[src/rtl/keypad_pkg.sv]
// Shared types and constants for the keypad scanner: scan FSM states, the
// candidate-key record (valid bit beside the code) and the 4x4 hex legend.
package keypad_pkg;

    typedef enum logic [1:0] {
        DRIVE,
        WAIT,
        SAMPLE,
        HOLD
    } scan_state_t;

    // Wide enough for the largest 8x8 matrix
    localparam int MAX_CODE_W = 6;

    typedef struct packed {
        logic                  valid;
        logic [MAX_CODE_W-1:0] code;
    } key_cand_t;

    localparam key_cand_t KEY_NONE = '{valid: 1'b0, code: '0};

    // Row-major legend of the standard 4x4 hex keypad
    localparam logic [3:0] KEY_MAP [16] = '{
        4'h1, 4'h2, 4'h3, 4'hA,
        4'h4, 4'h5, 4'h6, 4'hB,
        4'h7, 4'h8, 4'h9, 4'hC,
        4'h0, 4'hF, 4'hE, 4'hD
    };

    function automatic logic [3:0] map_key(input logic [3:0] idx);
        return KEY_MAP[idx];
    endfunction

endpackage

[src/rtl/keypad_event_fifo.sv]
// Show-ahead event queue; push while full is accepted only if a pop frees
// the head slot in the same cycle, pop while empty is ignored.
module keypad_event_fifo #(
    parameter int WIDTH = 4,
    parameter int DEPTH = 4
) (
    input  logic             clk,
    input  logic             rst,
    input  logic             push,
    input  logic [WIDTH-1:0] din,
    output logic             full,
    input  logic             pop,
    output logic             valid,
    output logic [WIDTH-1:0] head
);
    localparam int AW  = $clog2(DEPTH);
    localparam int CNW = AW + 1;
    localparam logic [CNW-1:0] FULL_COUNT = CNW'(DEPTH);

    logic [WIDTH-1:0] r_mem [DEPTH];
    logic [AW-1:0]    r_wr_ptr;
    logic [AW-1:0]    r_rd_ptr;
    logic [CNW-1:0]   r_count;
    logic             w_do_pop;
    logic             w_do_push;

    assign full      = (r_count == FULL_COUNT);
    assign valid     = (r_count != '0);
    assign head      = r_mem[r_rd_ptr];
    assign w_do_pop  = pop && valid;
    assign w_do_push = push && (!full || w_do_pop);

    always_ff @(posedge clk) begin
        if (rst) begin
            r_wr_ptr <= '0;
            r_rd_ptr <= '0;
            r_count  <= '0;
            for (int i = 0; i < DEPTH; i++) r_mem[i] <= '0;
        end else begin
            if (w_do_push) begin
                r_mem[r_wr_ptr] <= din;
                r_wr_ptr        <= r_wr_ptr + 1'b1;
            end
            if (w_do_pop) r_rd_ptr <= r_rd_ptr + 1'b1;
            case ({w_do_push, w_do_pop})
                2'b10:   r_count <= r_count + 1'b1;
                2'b01:   r_count <= r_count - 1'b1;
                default: r_count <= r_count;
            endcase
        end
    end

endmodule

[src/rtl/keypad_scanner.sv]
// Matrix keypad scanner: one-cold column drive, debounced full-scan decode, event FIFO.
// Build option KEYPAD_HEX_MAP_EN translates 4x4 key positions through KEY_MAP.
module keypad_scanner
    import keypad_pkg::*;
#(
    parameter int NUM_ROWS       = 4,
    parameter int NUM_COLS       = 4,
    parameter int COL_PERIOD     = 100000,
    parameter int SETTLE         = 8,
    parameter int DEBOUNCE_SCANS = 3,
    parameter int FIFO_DEPTH     = 4,
    localparam int CW            = $clog2(NUM_ROWS * NUM_COLS)
) (
    input  logic                clk,
    input  logic                rst,
    input  logic [NUM_ROWS-1:0] row,
    output logic [NUM_COLS-1:0] col,
    output logic [CW-1:0]       key_code,
    output logic                key_valid,
    input  logic                key_ready,
    output logic                key_held,
    output logic                ghost,
    output logic                overflow
);
    // state  | meaning
    // DRIVE  | slot 0, column just driven low
    // WAIT   | rows settling through the synchronizer
    // SAMPLE | slot SETTLE, capture rows into snapshot column
    // HOLD   | idle until the slot ends, then next column
    localparam int CNT_W = $clog2(COL_PERIOD);
    localparam int COL_W = $clog2(NUM_COLS);
    localparam logic [CNT_W-1:0] SETTLE_LAST = CNT_W'(SETTLE - 1);
    localparam logic [CNT_W-1:0] SLOT_LAST   = CNT_W'(COL_PERIOD - 1);
    localparam logic [COL_W-1:0] COL_LAST    = COL_W'(NUM_COLS - 1);
    localparam logic [3:0]       DB_TARGET   = 4'(DEBOUNCE_SCANS);

    logic [NUM_ROWS-1:0]   r_row_s1;
    logic [NUM_ROWS-1:0]   r_row_s2;
    scan_state_t           r_state;
    scan_state_t           w_state_next;
    logic [CNT_W-1:0]      r_count;
    logic [CNT_W-1:0]      w_count_next;
    logic [COL_W-1:0]      r_col_idx;
    logic [COL_W-1:0]      w_col_next;
    logic                  r_run;
    logic                  w_sample;
    logic [NUM_ROWS-1:0]   r_snap [NUM_COLS];
    logic                  r_eval;
    key_cand_t             r_cand;
    key_cand_t             r_stable;
    key_cand_t             w_cand;
    logic [3:0]            r_match;
    logic [3:0]            w_match_next;
    logic                  w_seen;
    logic                  w_many;
    logic [MAX_CODE_W-1:0] w_idx;
    logic                  w_accept;
    logic                  w_change;
    logic                  w_push;
    logic [CW-1:0]         w_push_code;
    logic                  w_fifo_full;
    logic                  r_ghost;
    logic                  r_held;
    logic                  r_overflow;

`ifdef KEYPAD_HEX_MAP_EN
    if (NUM_ROWS != 4 || NUM_COLS != 4) begin : g_map_size_err
        $error("KEYPAD_HEX_MAP_EN requires a 4x4 matrix");
    end
    assign w_push_code = CW'(map_key(w_cand.code[3:0]));
`else
    assign w_push_code = w_cand.code[CW-1:0];
`endif

    // Columns float high until the first post-reset cycle starts column 0
    assign col      = r_run ? ~(NUM_COLS'(1) << r_col_idx) : '1;
    assign key_held = r_held;
    assign ghost    = r_ghost;
    assign overflow = r_overflow;

    always_comb begin
        w_state_next = r_state;
        w_count_next = r_count + 1'b1;
        w_col_next   = r_col_idx;
        w_sample     = 1'b0;
        case (r_state)
            DRIVE:  w_state_next = WAIT;
            WAIT:   if (r_count == SETTLE_LAST) w_state_next = SAMPLE;
            SAMPLE: begin
                w_sample     = 1'b1;
                w_state_next = HOLD;
            end
            HOLD: if (r_count == SLOT_LAST) begin
                w_state_next = DRIVE;
                w_count_next = '0;
                w_col_next   = (r_col_idx == COL_LAST) ? '0 : r_col_idx + 1'b1;
            end
            default: w_state_next = DRIVE;
        endcase
    end

    always_comb begin
        w_seen = 1'b0;
        w_many = 1'b0;
        w_idx  = '0;
        for (int c = 0; c < NUM_COLS; c++) begin
            for (int r = 0; r < NUM_ROWS; r++) begin
                if (r_snap[c][r]) begin
                    w_many = w_many | w_seen;
                    w_seen = 1'b1;
                    w_idx  = MAX_CODE_W'(r * NUM_COLS + c);
                end
            end
        end
        // A ghost scan repeats the previous candidate
        w_cand = r_cand;
        if (!w_many) begin
            w_cand.valid = w_seen;
            w_cand.code  = w_idx;
        end
        if (w_cand == r_cand)
            w_match_next = (r_match >= DB_TARGET) ? DB_TARGET : r_match + 1'b1;
        else
            w_match_next = 4'd1;
        w_accept = (w_match_next == DB_TARGET);
        w_change = w_accept && (w_cand != r_stable);
        w_push   = r_eval && w_change && w_cand.valid;
    end

    always_ff @(posedge clk) begin
        if (rst) begin
            r_state   <= DRIVE;
            r_count   <= '0;
            r_col_idx <= '0;
            r_run     <= 1'b0;
            r_row_s1  <= '1;
            r_row_s2  <= '1;
            r_eval    <= 1'b0;
            for (int c = 0; c < NUM_COLS; c++) r_snap[c] <= '0;
        end else begin
            r_row_s1 <= row;
            r_row_s2 <= r_row_s1;
            r_run    <= 1'b1;
            if (r_run) begin
                r_state   <= w_state_next;
                r_count   <= w_count_next;
                r_col_idx <= w_col_next;
            end
            if (w_sample) r_snap[r_col_idx] <= ~r_row_s2;
            r_eval <= w_sample && (r_col_idx == COL_LAST);
        end
    end

    always_ff @(posedge clk) begin
        if (rst) begin
            r_cand     <= KEY_NONE;
            r_stable   <= KEY_NONE;
            r_match    <= '0;
            r_ghost    <= 1'b0;
            r_held     <= 1'b0;
            r_overflow <= 1'b0;
        end else begin
            if (r_eval) begin
                r_cand  <= w_cand;
                r_match <= w_match_next;
                r_ghost <= w_many;
                if (w_accept) r_stable <= w_cand;
                if (w_change) r_held <= w_cand.valid;
            end
            if (w_push && w_fifo_full && !(key_valid && key_ready)) r_overflow <= 1'b1;
        end
    end

    keypad_event_fifo #(
        .WIDTH (CW),
        .DEPTH (FIFO_DEPTH)
    ) u_fifo (
        .clk   (clk),
        .rst   (rst),
        .push  (w_push),
        .din   (w_push_code),
        .full  (w_fifo_full),
        .pop   (key_ready),
        .valid (key_valid),
        .head  (key_code)
    );

endmodule

[config.mk]
export PLATFORM = asap7
export DESIGN_NAME = keypad_scanner
export DESIGN_NICKNAME = d
export VERILOG_FILES = /design/src/rtl/keypad_pkg.sv /design/src/rtl/keypad_event_fifo.sv /design/src/rtl/keypad_scanner.sv
export SDC_FILE = /design/constraint.sdc
export NUM_CORES = 1
export LEC_CHECK = 0
export ABC_CLOCK_PERIOD_IN_PS = 620
export BUFFER_PORTS_ARGS = -buffer_cell BUFx2_ASAP7_75t_R
export CAP_MARGIN = 20
export CORE_MARGIN = 1
export CORE_UTILIZATION = 45
export CORNER = TC
export CTS_CLUSTER_DIAMETER = 10
export DETAILED_ROUTE_END_ITERATION = 8
export GPL_TIMING_DRIVEN = 0
export PLACE_DENSITY_LB_ADDON = 0.15
export SLEW_MARGIN = 25
export SYNTH_ARGS = -nofsm -noshare
export SYNTH_HDL_FRONTEND = slang
export SYNTH_SLANG_ARGS = --single-unit
[constraint.sdc]
# times in ps, capacitances in fF
create_clock -name clk -period 620 [get_ports clk]
set_input_delay 31 -clock clk [delete_from_list [all_inputs] [get_ports clk]]
set_output_delay 31 -clock clk [all_outputs]
set_load 3 [all_outputs]
# After elaboration in Yosys (flattened, before gate mapping)
# Memory sizes are Yosys's and may differ from the RTL's. A register that Yosys moved wholly into a read port is not among the register bits.
# Index checks and enable logic that the tools add are counted.
[totals]
mem_count = 2
mem_bits_rw = 32
word_cells = 154
regBits = 59
[op_classes]
shift = 1
eq_ne = 14
muxes = 75
n_reduce_logical = 20
add_sub_neg = 7
n_lt_le_gt_ge = 1
bitwise = 16
[mem_list]
columns = ["memory", "words", "width", "rd", "rd_ports_with_merged_regs", "write_ports", "line", "text"]
rows = [
  ["r_snap", 4, 4, 4, 0, 4, "keypad_scanner.sv:47", "logic [NUM_ROWS-1:0] r_snap [NUM_COLS];"],
  ["u_fifo.r_mem", 4, 4, 1, 1, 4, "keypad_event_fifo.sv:20", "logic [WIDTH-1:0] r_mem [DEPTH];"],
]
[op_table]
columns = ["operator", "n"]
rows = [
  ["2-to-1 mux 6 bit", 14],
  ["2-to-1 mux 1 bit", 43],
  ["2-to-1 mux 17 bit", 2],
  ["2-to-1 mux 4 bit", 5],
  ["adder 17 x 1 -> 17 bit, second input constant", 1],
  ["equality test 17 bit, second input constant", 1],
  ["equality test 17 x 3 -> 1 bit, second input constant", 1],
  ["2-to-1 mux 2 bit", 7],
  ["bitwise OR 1 bit", 14],
  ["equality test 2 bit, second input constant", 4],
  ["logical AND 1 bit", 8],
  ["inverter 4 bit", 2],
  ["one-hot mux 2 bit (4 select lines)", 1],
  ["OR reduction 4 bit", 2],
  ["equality test 7 bit", 1],
  ["2-to-1 mux 7 bit", 1],
  ["inequality test 7 bit", 1],
  ["adder 2 x 1 -> 2 bit, second input constant", 3],
  ["one-hot mux 3 bit (2 select lines)", 1],
  ["AND reduction 3 bit", 2],
  ["adder 4 x 1 -> 4 bit, second input constant", 1],
  ["equality test 2 x 1 -> 1 bit, second input constant", 2],
  ["equality test 4 x 2 -> 1 bit, second input constant", 1],
  [">= comparator 4 x 2 -> 1 bit, second input constant", 1],
  ["other kinds (12)", 15],
]

# Longest topological paths before layout
# Gate-level depths: netlist (run 1).
# An unclocked memory read counts as a cell.
[depth]
depth_word = 44
mapped_depth = 15

# By module
# A second synthesis (run 1) with hierarchy kept.
[hier_totals]
cells_unflattened = 535
area_unflattened_um2 = 68.497
[by_module_without_submodules]
columns = ["module", "area_per_inst_um2", "n_inst", "cells_per_inst", "seq_area_each_um2"]
rows = [
  ["keypad_scanner", 48.114, 1, 366, 19.246],
  ["keypad_event_fifo", 20.383, 1, 169, 7.290],
]

# Least setup slack after synthesis (run 1)
# Ideal clock, no wire load.
[synth_path]
path_type = "register to register"
startpoint = "memory r_snap[0][2]"
endpoint = "memory u_fifo.r_mem[0][0]"
path_buffers = 5
required_time_ps = 602.9
setup_time_ps = 17.1
setup_slack_ps = 132.1
t_arrival_ps = 470.8
stages_incl_launch_ff = 16
cell_sequence = "DFFHQNx1 > BUFx6f > AND4x1 > BUFx6f > AND4x2 > AO21x2 > AND5x2 > OA211x2 > BUFx6f > AOI221x1 > AND3x1 > OA211x2 > BUFx6f > BUFx12f > NAND2x2 > AO21x2"
[synth_lines]
columns = ["item", "line"]
rows = [
  ["start: declaration", "keypad_scanner.sv:47"],
  ["end: declaration", "keypad_event_fifo.sv:20"],
]

==> results.md, run 1 <==
Run status:
- The flow ran to the end, and the final reports show no timing, DRC or antenna violations.

Place:
- The count of port buffers added during placement is 16.
- After detailed placement, the design holds a cell count of 664.
- The HPWL after detailed placement is 965.7 µm.
- The placer congestion estimate is 0.5331.

GRT:
- Entering global routing, the biggest net connects 16 pins.
- The total congestion overflow is 0.
- The first global-routing pass estimated 2093 µm of wire.
- The global-route usage over all layers is 7.520%.
- The via count of the first global-routing pass came to 4568.

STA:
- In the final timing run, aggregate negative setup slack is 0 ps.
- The count of final max-slew check failures is 0.
- Setup repair after global routing left no endpoint under its margin.
- The shortest period the worst path allows is 523.4 ps.
- In this run the tightest slew margin relative to its limit is 79.83%.
- Setup violations remaining at the end of the flow were counted as 0.
- Hold is met by 6.898 ps.
- The number of failing hold endpoints at the final stage is 0.
- The final critical path takes up 84.42% of the cycle.
- The maximum clock skew at final layout is 5.055 ps.
- The pin slew with the least headroom to its limit is 64.55 ps.
- For this run, the top clock speed supported by timing is 1911 MHz.

Routing:
- After detailed routing, the number of remaining DRC violations is 0.
- After detailed routing, the average wire length per cell comes to 1.862 µm.
- The first routing iteration left 94 violations.
- The vias per cell is 7.151.
- Detailed routing inserted a total of 4920 vias.
- The detail route stage leaves a number of antenna-violating nets equal to 0.
- The total detailed-routing wirelength is 1281 µm.
- The length of routed wiring on M2 is 542 µm.
- The pre-antenna-repair detailed-routing pass consisted of 3 iterations.
- Wire segments on M4 add up to 75 µm in the final route.
- Wire segments on M3 add up to 636 µm in the final route.

Critical path:
- The endpoint identified for the worst register-to-register timing path is u_fifo.r_mem[0][1].
- In this design, the largest share of critical-path delay is due to compound AO/OA/AOI/OAI gates.
- The slack of the worst reg-to-reg path is 97 ps.
- Together, buffers and inverters on the worst path number 5.
- At the worst endpoint, the arrival time is 578 ps.
- The critical path required time is 675 ps.
- The maximum fanout along the worst path is 10.
- The standard cell with the maximum stage delay on the critical path is DFFHQNx1_ASAP7_75t_R.
- The critical path class is reg2reg.
- The worst register-to-register path begins at r_snap[1][1].
- The delay contributed by the slowest stage of the critical path is 57 ps.
- The signal on the critical path passes through BUFx4f, AND4x1, BUFx3, AO32x1, OAI21x1, OR5x1, BUFx3, OA21x2, AO222x2, AO211x2, OA211x2, BUFx6f, BUFx12f, NAND2x2, AO21x2.
- STA classifies the critical path startpoint as a flop.
- Counting cells, the worst reg-to-reg path comes to 15.
- The type of element capturing the critical path is a flop.
- The most numerous cell type found on the critical path is BUFx3_ASAP7_75t_R.

Yosys:
- A synthesized cell averages 0.1291 µm².
- The most frequent cell after synthesis is DFFHQNx1_ASAP7_75t_R.
- The number of nets in the synthesized netlist is 563.
- The synthesized netlist devotes 25.70% of its cell area to compound gates.
- The number of flip-flops and latches in the synthesized netlist is 91.
- After synthesis, the largest family of logic cells by area is simple AND/OR/NAND/NOR gates.
- After synthesis, the netlist uses 42 different library cells.
- The synthesized netlist devotes 2.925% of its cell area to XOR and XNOR gates.
- The share of flip-flops with an asynchronous set or reset is 0%.
- Of the total synthesized cell area, the portion taken by AND, OR, NAND and NOR gates is 25.96%.
- The netlist area before placement is 71.78 µm².
- Sorting the synthesized cells by area gives the leading types as DFFHQNx1_ASAP7_75t_R (37%), AO21x1_ASAP7_75t_R (4.6%), AND3x1_ASAP7_75t_R (4.3%), NAND2x1_ASAP7_75t_R (4.3%), NOR2x1_ASAP7_75t_R (3.9%).
- The most used flip-flop cell after synthesis is DFFHQNx1_ASAP7_75t_R.
- The top-area cell type share of the netlist area is 36.97%.
- After technology mapping, the gate count stands at 556.
- After synthesis, flip-flops and latches occupy 36.97% of the total area.
- The count of yosys warnings during synthesis is 1.
- After synthesis, the most frequently instantiated cells are DFFHQNx1_ASAP7_75t_R (91), INVx1_ASAP7_75t_R (55), AO21x1_ASAP7_75t_R (38).
- Summing the areas of all fa, ha and maj instances in the mapped netlist gives 0.5484% of the synthesized area.
- The biggest area contributor in the post-synthesis netlist is DFFHQNx1_ASAP7_75t_R.

Cells and area:
- The number of nets in the layout is 598.
- The utilization after layout is 50.21%.
- The antenna diode instance count is 0.
- The final instance count without filler cells is 688.
- Compared with the post-synthesis result, the final layout area differs by 9.304%.
- The number of inserted filler cells in the final layout is 815.
- The proportion of layout cells with a drive suffix above 1 is 33.05%.

Clocking:
- The TritonCTS clock tree is built.
- The TritonCTS buffer count is 9.
- In this run the post-CTS setup repair buffer count came out at 0.
- The CTS H-tree depth is 3.
- The buffer type at the clock tree root is BUFx4_ASAP7_75t_R.
- Counting every sink on the clock net gives 91.
- The source-to-sink clock delay at the later pin of the worst-skew pair is 67 ps.
- The total of hold buffers inserted after clock tree synthesis is 8.
- Clock-pin slew was measured on the worst setup and hold paths at 28 ps.
- The post-cts repair resize count is 0.
- In this run the deepest clock path goes through 2 buffers.

Floorplanning:
- The area of the die is 214.0 µm².
- The top-level port count is 19.
- The row count is 46.
- The die is 14.63 µm wide.
- The effective utilization at floorplan is 45.93%.
- The core region is 156.3 µm².
- The die span in y is 14.63 µm.

Pwr:
- VDD sags by at most 1.321 mV.
- For this design the static power due to leakage is 0.08165 µW.
- The total power divided by cell area is 3877 nW/µm².

Worst hold path:
- The worst hold path begins at key_ready.
- In this run the worst hold path is classified as in2reg.
- The worst hold path terminates at u_fifo.r_count[2].
- Along the worst hold path, the cell count comes to 3.

Flow run:
- The number of max-capacitance violations reported is 0.
-- sequential cells by signal, indices dropped and copies added, names as in the netlist, named ones only --
register and flops:
r_count 17, r_snap 16, u_fifo.r_mem 16, r_cand 7, r_stable 7, r_row_s1 4, r_row_s2 4, u_fifo.r_count 3
r_col_idx 2, r_match 2, r_state 2, u_fifo.r_rd_ptr 2, u_fifo.r_wr_ptr 2, ghost 1, key_held 1, overflow 1
r_eval 1, r_run 1
-- through the flow --
step	cell area (µm²)	total power [µW]	worst slack, ps
6_report	78.46	304.2	96.58
2_1_floorplan	71.78	191.1	132.1
3_3_place_gp	75.63	193.2	103.9
4_1_cts	78.46	306.3	98.29
3_5_place_dp	75.63	193.3	101.3
5_1_grt	78.46	312.9	80.00
-- worst max path at each step --
stage                 start  slack (ps)            endpoint  cells after the start
6_report       r_snap[1][1]          97  u_fifo.r_mem[0][1]                     15
4_1_cts        r_snap[1][1]          98  u_fifo.r_mem[0][1]                     15
5_1_grt        r_snap[1][1]          80  u_fifo.r_mem[0][3]                     15
2_1_floorplan  r_snap[0][2]         132  u_fifo.r_mem[0][0]                     15
3_5_place_dp   r_snap[1][1]         101  u_fifo.r_mem[0][1]                     15
3_3_place_gp   r_snap[1][1]         104  u_fifo.r_mem[2][1]                     15
-- routing by layer --
| layer | GRT usage [%] | part of all wire [%] |
|---|---|---|
| M5 | 2.114 | 2.1 |
| M3 | 15.31 | 50 |
| M2 | 17.12 | 42 |
| M7 | 0 | 0 |
| M4 | 1.991 | 5.9 |
| M6 | 0 | 0 |
-- worst min-delay path, stage by stage --
cell and delay (ps):
BUFx2_ASAP7_75t_R 22, OR3x1_ASAP7_75t_R 20, AOI221x1_ASAP7_75t_R 15
-- layout make-up --
class | instances | area (µm²) | share of cell area [%]
Buffer | 36 | 3.266 | 4.163
Clock buffer | 13 | 1.750 | 2.230
Clock inverter | 3 | 0.4957 | 0.6319
Inverter | 55 | 2.406 | 3.066
Multi-Input combinational cell | 374 | 39.57 | 50.44
Sequential cell | 91 | 26.54 | 33.82
Tap cell | 92 | 2.683 | 3.419
Timing Repair Buffer | 24 | 1.750 | 2.230
-- layout by cell type (no fill, tap or decap), types with 2 or more instances in the layout --
master and n:
OR5x1_ASAP7_75t_R 3, OR4x1_ASAP7_75t_R 11, AO221x1_ASAP7_75t_R 5, OA222x2_ASAP7_75t_R 2, INVx1_ASAP7_75t_R 55, NAND2x2_ASAP7_75t_R 3
AO21x2_ASAP7_75t_R 9, AND5x1_ASAP7_75t_R 2, AO32x1_ASAP7_75t_R 6, OA211x2_ASAP7_75t_R 23, DFFHQNx1_ASAP7_75t_R 91, XOR2x2_ASAP7_75t_R 8
AND3x1_ASAP7_75t_R 35, BUFx3_ASAP7_75t_R 5, AOI221x1_ASAP7_75t_R 4, AND2x2_ASAP7_75t_R 24, AOI21x1_ASAP7_75t_R 4, AND4x1_ASAP7_75t_R 13
OA21x2_ASAP7_75t_R 24, XNOR2x2_ASAP7_75t_R 4, AO21x1_ASAP7_75t_R 38, OR3x1_ASAP7_75t_R 29, BUFx2_ASAP7_75t_R 49, NAND2x1_ASAP7_75t_R 35
OAI21x1_ASAP7_75t_R 24, AO31x2_ASAP7_75t_R 3, OR2x2_ASAP7_75t_R 10, AO22x1_ASAP7_75t_R 7, BUFx6f_ASAP7_75t_R 4, MAJx2_ASAP7_75t_R 3
BUFx4f_ASAP7_75t_R 3, BUFx4_ASAP7_75t_R 9, NAND3x1_ASAP7_75t_R 2, NOR2x1_ASAP7_75t_R 32, AO222x2_ASAP7_75t_R 2, AO211x2_ASAP7_75t_R 3
-- where the power goes --
group	switching (µW)	leakage [µW]	internal, µW	total [µW]
Sequential	1.36	0.0199	174	175
Combinational	6.62	0.0591	4.79	11.5
Clock	61.4	0.00265	56.3	118
Total	69.4	0.0817	235	304
-- cells by family after synthesis --
| family | Yosys count |
|---|---|
| xor gates and xnor gates | 13 |
| adders and majority gates | 3 |
| and+or+nand+nor | 201 |
| buffers and inverters | 91 |
| DFF | 91 |
| AOI/OAI and AO/OA | 157 |
No activity file was read; power rests on OpenSTA's default activity.
==> run 2, diff against run 1 <==
--- a/config.mk
+++ b/config.mk
@@ -5,7 +5,8 @@
 export SDC_FILE = /design/constraint.sdc
 export NUM_CORES = 1
 export LEC_CHECK = 0
-export ABC_CLOCK_PERIOD_IN_PS = 620
+export ABC_AREA = 1
+export ABC_CLOCK_PERIOD_IN_PS = 530
 export BUFFER_PORTS_ARGS = -buffer_cell BUFx2_ASAP7_75t_R
 export CAP_MARGIN = 20
 export CORE_MARGIN = 1
==> constraint.sdc (replaced) <==
# times in ps, capacitances in fF
create_clock -name clk -period 530 [get_ports clk]
set_input_delay 26.5 -clock clk [delete_from_list [all_inputs] [get_ports clk]]
set_output_delay 26.5 -clock clk [all_outputs]
set_load 3 [all_outputs]
==> run 2 against run 1 <==
Against the previous run:
- global-route usage shrank 0.11 points
- count of clock-buffer cells in the layout stayed put
- sequential power increased by 26%
- critical endpoint is now u_fifo.r_mem[0][0]
- largest power group unchanged
==> results.md, run 2 <==
Yosys:
- The top-area cell type share of the netlist area is 36.56%.
- The number of flip-flops and latches in the synthesized netlist is 91.
- The sequential fraction of the synthesis area is 36.56%.
- For this run, the number of Yosys warnings is 1.
- Ranked by instance count, the synthesized netlist is headed by INVx1_ASAP7_75t_R (105), DFFHQNx1_ASAP7_75t_R (91), NAND2x1_ASAP7_75t_R (67).
- The number of nets handed over by synthesis was 602.
- Summing every instance area after synthesis gives 72.58 µm².
- The most common cell in the synthesized netlist is INVx1_ASAP7_75t_R.
- The synthesized design spends more area on one cell type than any other, namely DFFHQNx1_ASAP7_75t_R.
- The share of flip-flops with an asynchronous set or reset is 0%.
- In the synthesized netlist the dominant register cell turns out to be DFFHQNx1_ASAP7_75t_R.
- The average cell area after synthesis is 0.1220 µm².
- By area the synthesized netlist is led by DFFHQNx1_ASAP7_75t_R (37%), NAND2x1_ASAP7_75t_R (8.1%), INVx1_ASAP7_75t_R (6.3%), NOR2x1_ASAP7_75t_R (5.2%), AO21x1_ASAP7_75t_R (5.1%).
- The instance count of the mapped netlist is 595.
- Synthesis instantiated 31 different standard cells from the library.

Critical path:
- The slack of the worst reg-to-reg path is 30 ps.
- STA puts the critical path data required time at 583 ps.
- The reg-to-reg critical path endpoint is u_fifo.r_mem[0][0].
- The type of element capturing the critical path is a flop.
- The startpoint of the most critical register-to-register path is r_snap[1][0].
- The critical path is of the reg2reg type.
- STA classifies the critical path startpoint as a flop.
- In this run the worst path has a maximum fanout of 10.
- The launching instance or port of the critical path is r_snap[1][0].
- At the worst endpoint, the arrival time is 553 ps.
- The worst reg-to-reg path cell count is 17.

Pwr:
- Across the VDD grid, the largest voltage drop is 1.651 mV.
- The total power of the final layout is 457.6 µW.
- For this design the static power due to leakage is 0.07655 µW.
- Power spread over the standard cell area amounts to 5699 nW/µm².

GRT:
- The via count of the first global-routing pass came to 4419.
- The first-pass GRT wire length is 2052 µm.
- Summed over all layers, the global routing overflow is 0.
- Entering global routing, the biggest net connects 16 pins.
- The global-route usage over all layers is 7.411%.

STA:
- The number of failing hold endpoints at the final stage is 0.
- The total negative slack for setup checks is 0 ps.
- The worst path uses 94.30% of the clock period.
- The tightest hold margin is 11.97 ps.
- Setup violations remaining at the end of the flow were counted as 0.
- The count of final max-slew check failures was 0.
- Setup repair after global routing left no endpoint under its margin.
- The clock arrives with 4.509 ps of skew.
- The maximum achievable frequency is 2001 MHz.
- The relative max-transition margin is 81.04%.
- For the pin with the worst max-slew slack, the measured transition is 60.68 ps.
- The shortest period the worst path allows is 499.8 ps.

Floorplanning:
- The die span in y is 14.70 µm.
- The die is 14.70 µm wide.
- The initialized floorplan defines 46 standard-cell rows.
- The effective utilization at floorplan is 46.25%.
- The core outline area is 156.9 µm².
- The area of the die is 216.1 µm².
- The top-level port count is 19.

Worst hold path:
- The worst hold path belongs to the class in2reg.
- The hold-critical path depth is 5.
- The launch instance of the worst min-delay path is rst.
- The endpoint of the worst hold-timing path is u_fifo.r_mem[0][1].

Clocking:
- The H-tree was split into 3 levels.
- After clock tree synthesis, the clock-pin slew on the worst setup and hold paths is 28 ps.
- The maximum clock insertion buffer count is 2.
- Clock tree synthesis found a total of 91 sinks.
- Clock tree synthesis inserted a total of 9 buffers.
- TritonCTS built the clock tree.
- The buffer type at the clock tree root is BUFx4_ASAP7_75t_R.
- The source-to-sink clock delay at the later pin of the worst-skew pair is 67 ps.

Cells and area:
- The multi-input combinational cells in the finished layout cover a total of 40.05 µm².
- Registers take 26.55 µm².
- In the final layout, the registers with the most flip-flops are r_count: 17 flops, r_snap: 16 flops, u_fifo.r_mem: 16 flops.
- The register containing the most flip-flops in the final layout is r_count.
- For this run, the post-layout net count is 648.
- The proportion of layout cells with a drive suffix above 1 is 23.07%.
- From synthesis to final layout, the design area changed by 10.63%.
- After routing the design area is 80.29 µm².
- The final instance count without filler cells is 738.
- The number of antenna diodes in the final layout is 0.
- The most common library cell in the layout ignoring fill and taps is INVx1_ASAP7_75t_R.
- The register with the most flip-flops in the layout has 17 of them.
- In the layout the commonest cells are INVx1_ASAP7_75t_R (105), DFFHQNx1_ASAP7_75t_R (90), NAND2x1_ASAP7_75t_R (67).
- Counting the fill cells in the layout gives 840.

Flow run:
- Across the run, the number of max-cap violations was 0.

Routing:
- The total detailed-routing wirelength is 1215 µm.
- The DRC violation count after routing is 0.
- The length of the first detailed-routing pass in iterations is 2.
- Dividing the detail-routed wire length by the instance count gives 1.646 µm.
- The number of vias after detailed routing is 4666.
- The detail route stage leaves a number of antenna-violating nets equal to 0.
- The detailed router's first-iteration violation count is 91.
- Dividing the detail-routed via count by the number of cells gives 6.322.

Place:
- After detailed placement, the design holds a cell count of 705.
- The count of port buffers added during placement is 18.
- The placed instance area is 76.57 µm².
- Detailed placement ended at an HPWL of 950.6 µm.
- The congestion estimate from routability-driven global placement came to 0.5346.

Run status:
- The flow ran to the end, and the final reports show no timing, DRC or antenna violations.
run 2: area by class of cell:
type / instances / area share (%)
plain buffers: 15 / 1.634
clock buffers: 13 / 2.342
clock inverters: 3 / 0.5811
inverters: 106 / 5.829
multi-input cells: 383 / 49.88
flip-flops and latches: 91 / 33.07
well taps: 92 / 3.341
repair buffers: 35 / 3.323
run 2: logic make-up after synthesis:
family	count (synthesis)	synth area share [%]
flops	91	36.56
compound gates	139	20.91
xor+xnor	6	1.346
simple gates	238	32.92
buf+inv	121	8.256
run 2: worst max-delay path: stages, from the launching register on:
cell and delay [ps]:
DFFHQNx1_ASAP7_75t_R 71, NAND2x2_ASAP7_75t_R 29, NOR2x2_ASAP7_75t_R 27, NAND2x2_ASAP7_75t_R 18, OAI21x1_ASAP7_75t_R 23, NAND2x2_ASAP7_75t_R 22
NOR2x2_ASAP7_75t_R 21, NAND2x2_ASAP7_75t_R 30, NOR2x2_ASAP7_75t_R 18, AOI21x1_ASAP7_75t_R 28, NAND2x1_ASAP7_75t_R 19, NAND3x1_ASAP7_75t_R 30
BUFx6f_ASAP7_75t_R 30, NOR3x2_ASAP7_75t_R 20, NAND2x2_ASAP7_75t_R 28, OA21x2_ASAP7_75t_R 38, NAND2x1_ASAP7_75t_R 13, NAND2x1_ASAP7_75t_R 14
run 2: worst max path at each step:
stage | to | slack, ps | cells past startpoint
floorplan | u_fifo.r_mem[1][0] | 62 | 18
global placement | u_fifo.r_mem[1][3] | 29 | 17
detailed placement | u_fifo.r_mem[0][0] | 23 | 17
CTS | u_fifo.r_mem[0][0] | 21 | 17
global route | u_fifo.r_mem[1][2] | 2 | 20
finish | u_fifo.r_mem[0][0] | 30 | 17
run 2: timing repair:
action / in CTS / in global routing
gates resized for setup: 0 / 1
hold buffers: 9 / 0
endpoints found under the hold margin: 6 / 0
endpoints found under the setup margin: 0 / 12
setup buffers: 0 / 8
run 2: stage by stage:
stage                     util [%]  setup slack (ps)
final                        51.16             30.21
after CTS                    50.71             21.46
after global routing         51.16             2.316
after detailed placement     48.79             23.02
after global placement       48.79             28.83
after floorplan                  -             61.79
run 2: layer usage:
metal / vias up / GRT usage, % / routed length, µm
M4: 23 / 1.749 / 60
M6: 0 / 0 / 0
M2: 2508 / 16.52 / 513
M3: 121 / 15.24 / 612
M5: 0 / 2.483 / 28
M1: 2014 / - / -
M7: - / 0 / 0
run 2: report_power, final:
part	internal (µW)	switching, µW	leakage [µW]	total [µW]
clock	71.5	72.4	0.00284	144
combinational	41.7	52.1	0.0537	93.8
sequential	214	5.51	0.0200	220
==> run 3, diff against run 2 <==
--- a/config.mk
+++ b/config.mk
@@ -9,7 +9,8 @@
 export ABC_CLOCK_PERIOD_IN_PS = 530
 export BUFFER_PORTS_ARGS = -buffer_cell BUFx2_ASAP7_75t_R
 export CAP_MARGIN = 20
-export CORE_MARGIN = 1
+export CELL_PAD_IN_SITES_DETAIL_PLACEMENT = 0
+export CELL_PAD_IN_SITES_GLOBAL_PLACEMENT = 1
 export CORE_UTILIZATION = 45
 export CORNER = TC
 export CTS_CLUSTER_DIAMETER = 10
==> run 3 against run 2 <==
Against the previous run:
- first-iteration DRC count down 36%
- sequential share of layout area grew 0.27 points
- wire length is 0.49% higher
- clock power about the same
- critical path depth up 1
- final area down 0.82%
- sequential power hardly changed
- fmax is 1.0% lower
- final cell count is 1.1% lower
- setup slack lost 5.2 ps
- global-route usage down 0.086 points
- highest routed layer unchanged
- count of clock-buffer cells in the layout is 1 lower
==> results.md, run 3 (synthesis results as in run 2) <==
Routing:
- The average detailed-routed wire length per instance is 1.673 µm.
- The total M3 wirelength after detailed routing is 625 µm.
- The DRC violation count after routing is 0.
- The length of routed wiring on M2 is 525 µm.
- The routed design has 1221 µm of wire.
- The vias per cell is 6.308.
- The pre-antenna-repair detailed-routing pass consisted of 3 iterations.
- The detailed router's first-iteration violation count is 58.
- Once detail routing completed, the nets flagged for antenna violations numbered 0.
- Detailed routing placed a total of 47 µm of wire on M4.
- The detailed router placed 4605 vias in this run.

Floorplanning:
- Once the floorplan was initialized, standard cells occupied 46.25% of the core.
- The floorplan step defined a die boundary enclosing 216.1 µm².
- The row count is 46.
- The core outline area is 156.9 µm².
- The top-level port count is 19.
- Measured along the y axis, the die boundary spans 14.70 µm.
- From left edge to right edge, the die measures 14.70 µm.

Critical path:
- The data arrival time of the critical path is 559 ps.
- The worst setup path is captured at a flop.
- The maximum fanout along the worst path is 10.
- The critical path required time is 584 ps.
- STA classifies the critical path startpoint as a flop.
- The setup path with the least slack is of type reg2reg.

STA:
- Setup violations remaining at the end of the flow were counted as 0.
- The total negative slack for setup checks is 0 ps.
- The smallest clock period supported by the final layout is computed as 505.0 ps.
- The pin slew with the least headroom to its limit is 64.58 ps.
- The count of final max-slew check failures is 0.
- Of the available clock period, the critical path in the final layout requires 95.29%.
- The number of failing hold endpoints at the final stage is 0.
- The maximum clock skew at final layout is 4.578 ps.
- Based on the critical path, the design can be clocked at up to 1980 MHz.
- Measured against its own limit, the worst slew margin works out to 79.82%.
- Setup repair after global routing left no endpoint under its margin.

Place:
- Summed over all nets, the half-perimeter wirelength after detailed placement is 960.5 µm.
- The placer congestion estimate is 0.5309.
- The placed instance area is 76.57 µm².
- The count of port buffers added during placement is 18.

GRT:
- Entering global routing, the biggest net connects 17 pins.
- The first global-routing pass estimated 2038 µm of wire.
- The via count of the first global-routing pass is 4489.
- Global routing used 7.325% of the available tracks across all layers.
- Global routing finished with a remaining overflow of 0.

Clocking:
- Post-CTS timing repair inserted 0 buffers for setup.
- For this design, the sink count on the clock tree is 91.
- TritonCTS built the clock tree.
- The number of clock buffers added by TritonCTS is 9.
- The clock passes through at most 2 buffers.
- The later pin in the worst-skew pair is clocked with a latency of 67 ps.
- The CTS H-tree depth is 3.
- The buffer type at the clock tree root is BUFx4_ASAP7_75t_R.
- The clock transition at the registers of the reported paths is 28 ps.

Cells and area:
- The most common library cell in the layout ignoring fill and taps is INVx1_ASAP7_75t_R.
- The largest registers in the layout are r_count: 17 flops, r_snap: 16 flops, u_fifo.r_mem: 16 flops.
- The area added between synthesis and finish is 9.723%.
- The number of nets in the layout is 640.
- The post-route cell area is 79.64 µm².
- The register with the most flip-flops in the layout has 17 of them.
- The register with the most flip-flops in the final layout is r_count.
- 0 antenna diodes ended up in the layout.
- The proportion of layout cells with a drive suffix above 1 is 22.10%.
- Leaving out fill and tap cells, the most frequent cells in the layout are INVx1_ASAP7_75t_R (105), DFFHQNx1_ASAP7_75t_R (90), NAND2x1_ASAP7_75t_R (67).
- The utilization after layout is 50.74%.

Flow run:
- Across the run, the number of max-cap violations was 0.

Pwr:
- VDD sags by at most 1.738 mV.
- The leakage power of the design is 0.07500 µW.
- The total power divided by cell area is 5771 nW/µm².

Worst hold path:
- The worst hold path belongs to the class in2reg.

Run status:
- The run finished with clean final reports.
-- run 3: cell types whose count changed in the layout (fill, tap and decap cells not counted) --
cell and change:
BUFx3_ASAP7_75t_R -8, INVx3_ASAP7_75t_R -1, BUFx4f_ASAP7_75t_R -1, INVx6_ASAP7_75t_R +2
-- run 3: through the flow --
stage / hold slack (ps) / setup slack [ps] / total power, µW / instances
after floorplan: 36.62 / 61.79 / 306.6 / 595
after global placement: 45.86 / 25.84 / 321.0 / 705
after detailed placement: 45.95 / 23.91 / 322.2 / 705
after CTS: 7.835 / 23.51 / 461.9 / 730
after global routing: 7.983 / 0.4204 / 472.4 / 730
final: 9.860 / 24.99 / 459.6 / 730
-- run 3: path summary, 6_finish.rpt --
kind	from	to	slack (ps)	cells after the start
worst max-delay path	r_snap[1][1]	u_fifo.r_mem[2][1]	25	18
worst max register to register	r_snap[1][1]	u_fifo.r_mem[2][1]	25	18
worst min-delay path	rst	u_fifo.r_mem[0][2]	10	5
worst min register to register	r_row_s1[0]	r_row_s2[0]	45	1
-- run 3: report_power, final --
| part | total, µW | switching [µW] | internal (µW) |
|---|---|---|---|
| clock network | 146 | 75.7 | 70.1 |
| logic | 94.0 | 52.3 | 41.6 |
| registers | 220 | 5.55 | 214 |
| total | 460 | 134 | 326 |
-- run 3: repair_timing --
| action | CTS | global route |
|---|---|---|
| hold buffers | 9 | 0 |
| setup endpoints to repair | 0 | 2 |
| resized for setup | 0 | 1 |
| hold endpoints to repair | 6 | 0 |
-- run 3: metal layers --
metal | up-vias | track usage (%) | share of wire, %
M5 | 0 | 2.192 | 1.8
M4 | 20 | 1.619 | 3.8
M6 | 0 | 0 | 0
M7 | - | 0 | 0
M2 | 2482 | 16.18 | 43
M1 | 1998 | - | -
M3 | 105 | 15.44 | 51
-- run 3: worst max-delay path, stage by stage (launching register included) --
cell and delay, ps:
DFFHQNx2_ASAP7_75t_R 78, NAND2x2_ASAP7_75t_R 26, NOR2x2_ASAP7_75t_R 27, NAND2x2_ASAP7_75t_R 18, OAI21x1_ASAP7_75t_R 23, NAND2x2_ASAP7_75t_R 22
NOR2x2_ASAP7_75t_R 21, NAND2x2_ASAP7_75t_R 30, NOR2x2_ASAP7_75t_R 20, AOI21x1_ASAP7_75t_R 29, XOR2x1_ASAP7_75t_R 35, NOR3x2_ASAP7_75t_R 29
INVx4_ASAP7_75t_R 14, NAND2x2_ASAP7_75t_R 11, NOR2x2_ASAP7_75t_R 19, NAND2x2_ASAP7_75t_R 16, BUFx6f_ASAP7_75t_R 24, OR3x1_ASAP7_75t_R 31
NAND2x1_ASAP7_75t_R 12
-- run 3: layout make-up --
class                      count  area [µm²]
multi-input combinational    383       40.05
sequential                    91       26.55
timing repair buffer          27       1.968
buffer                        15       1.312
clock inverter                 4      0.6269
clock buffer                  12       1.764
inverter                     106       4.680
tap                           92       2.683
fill                         814       77.30
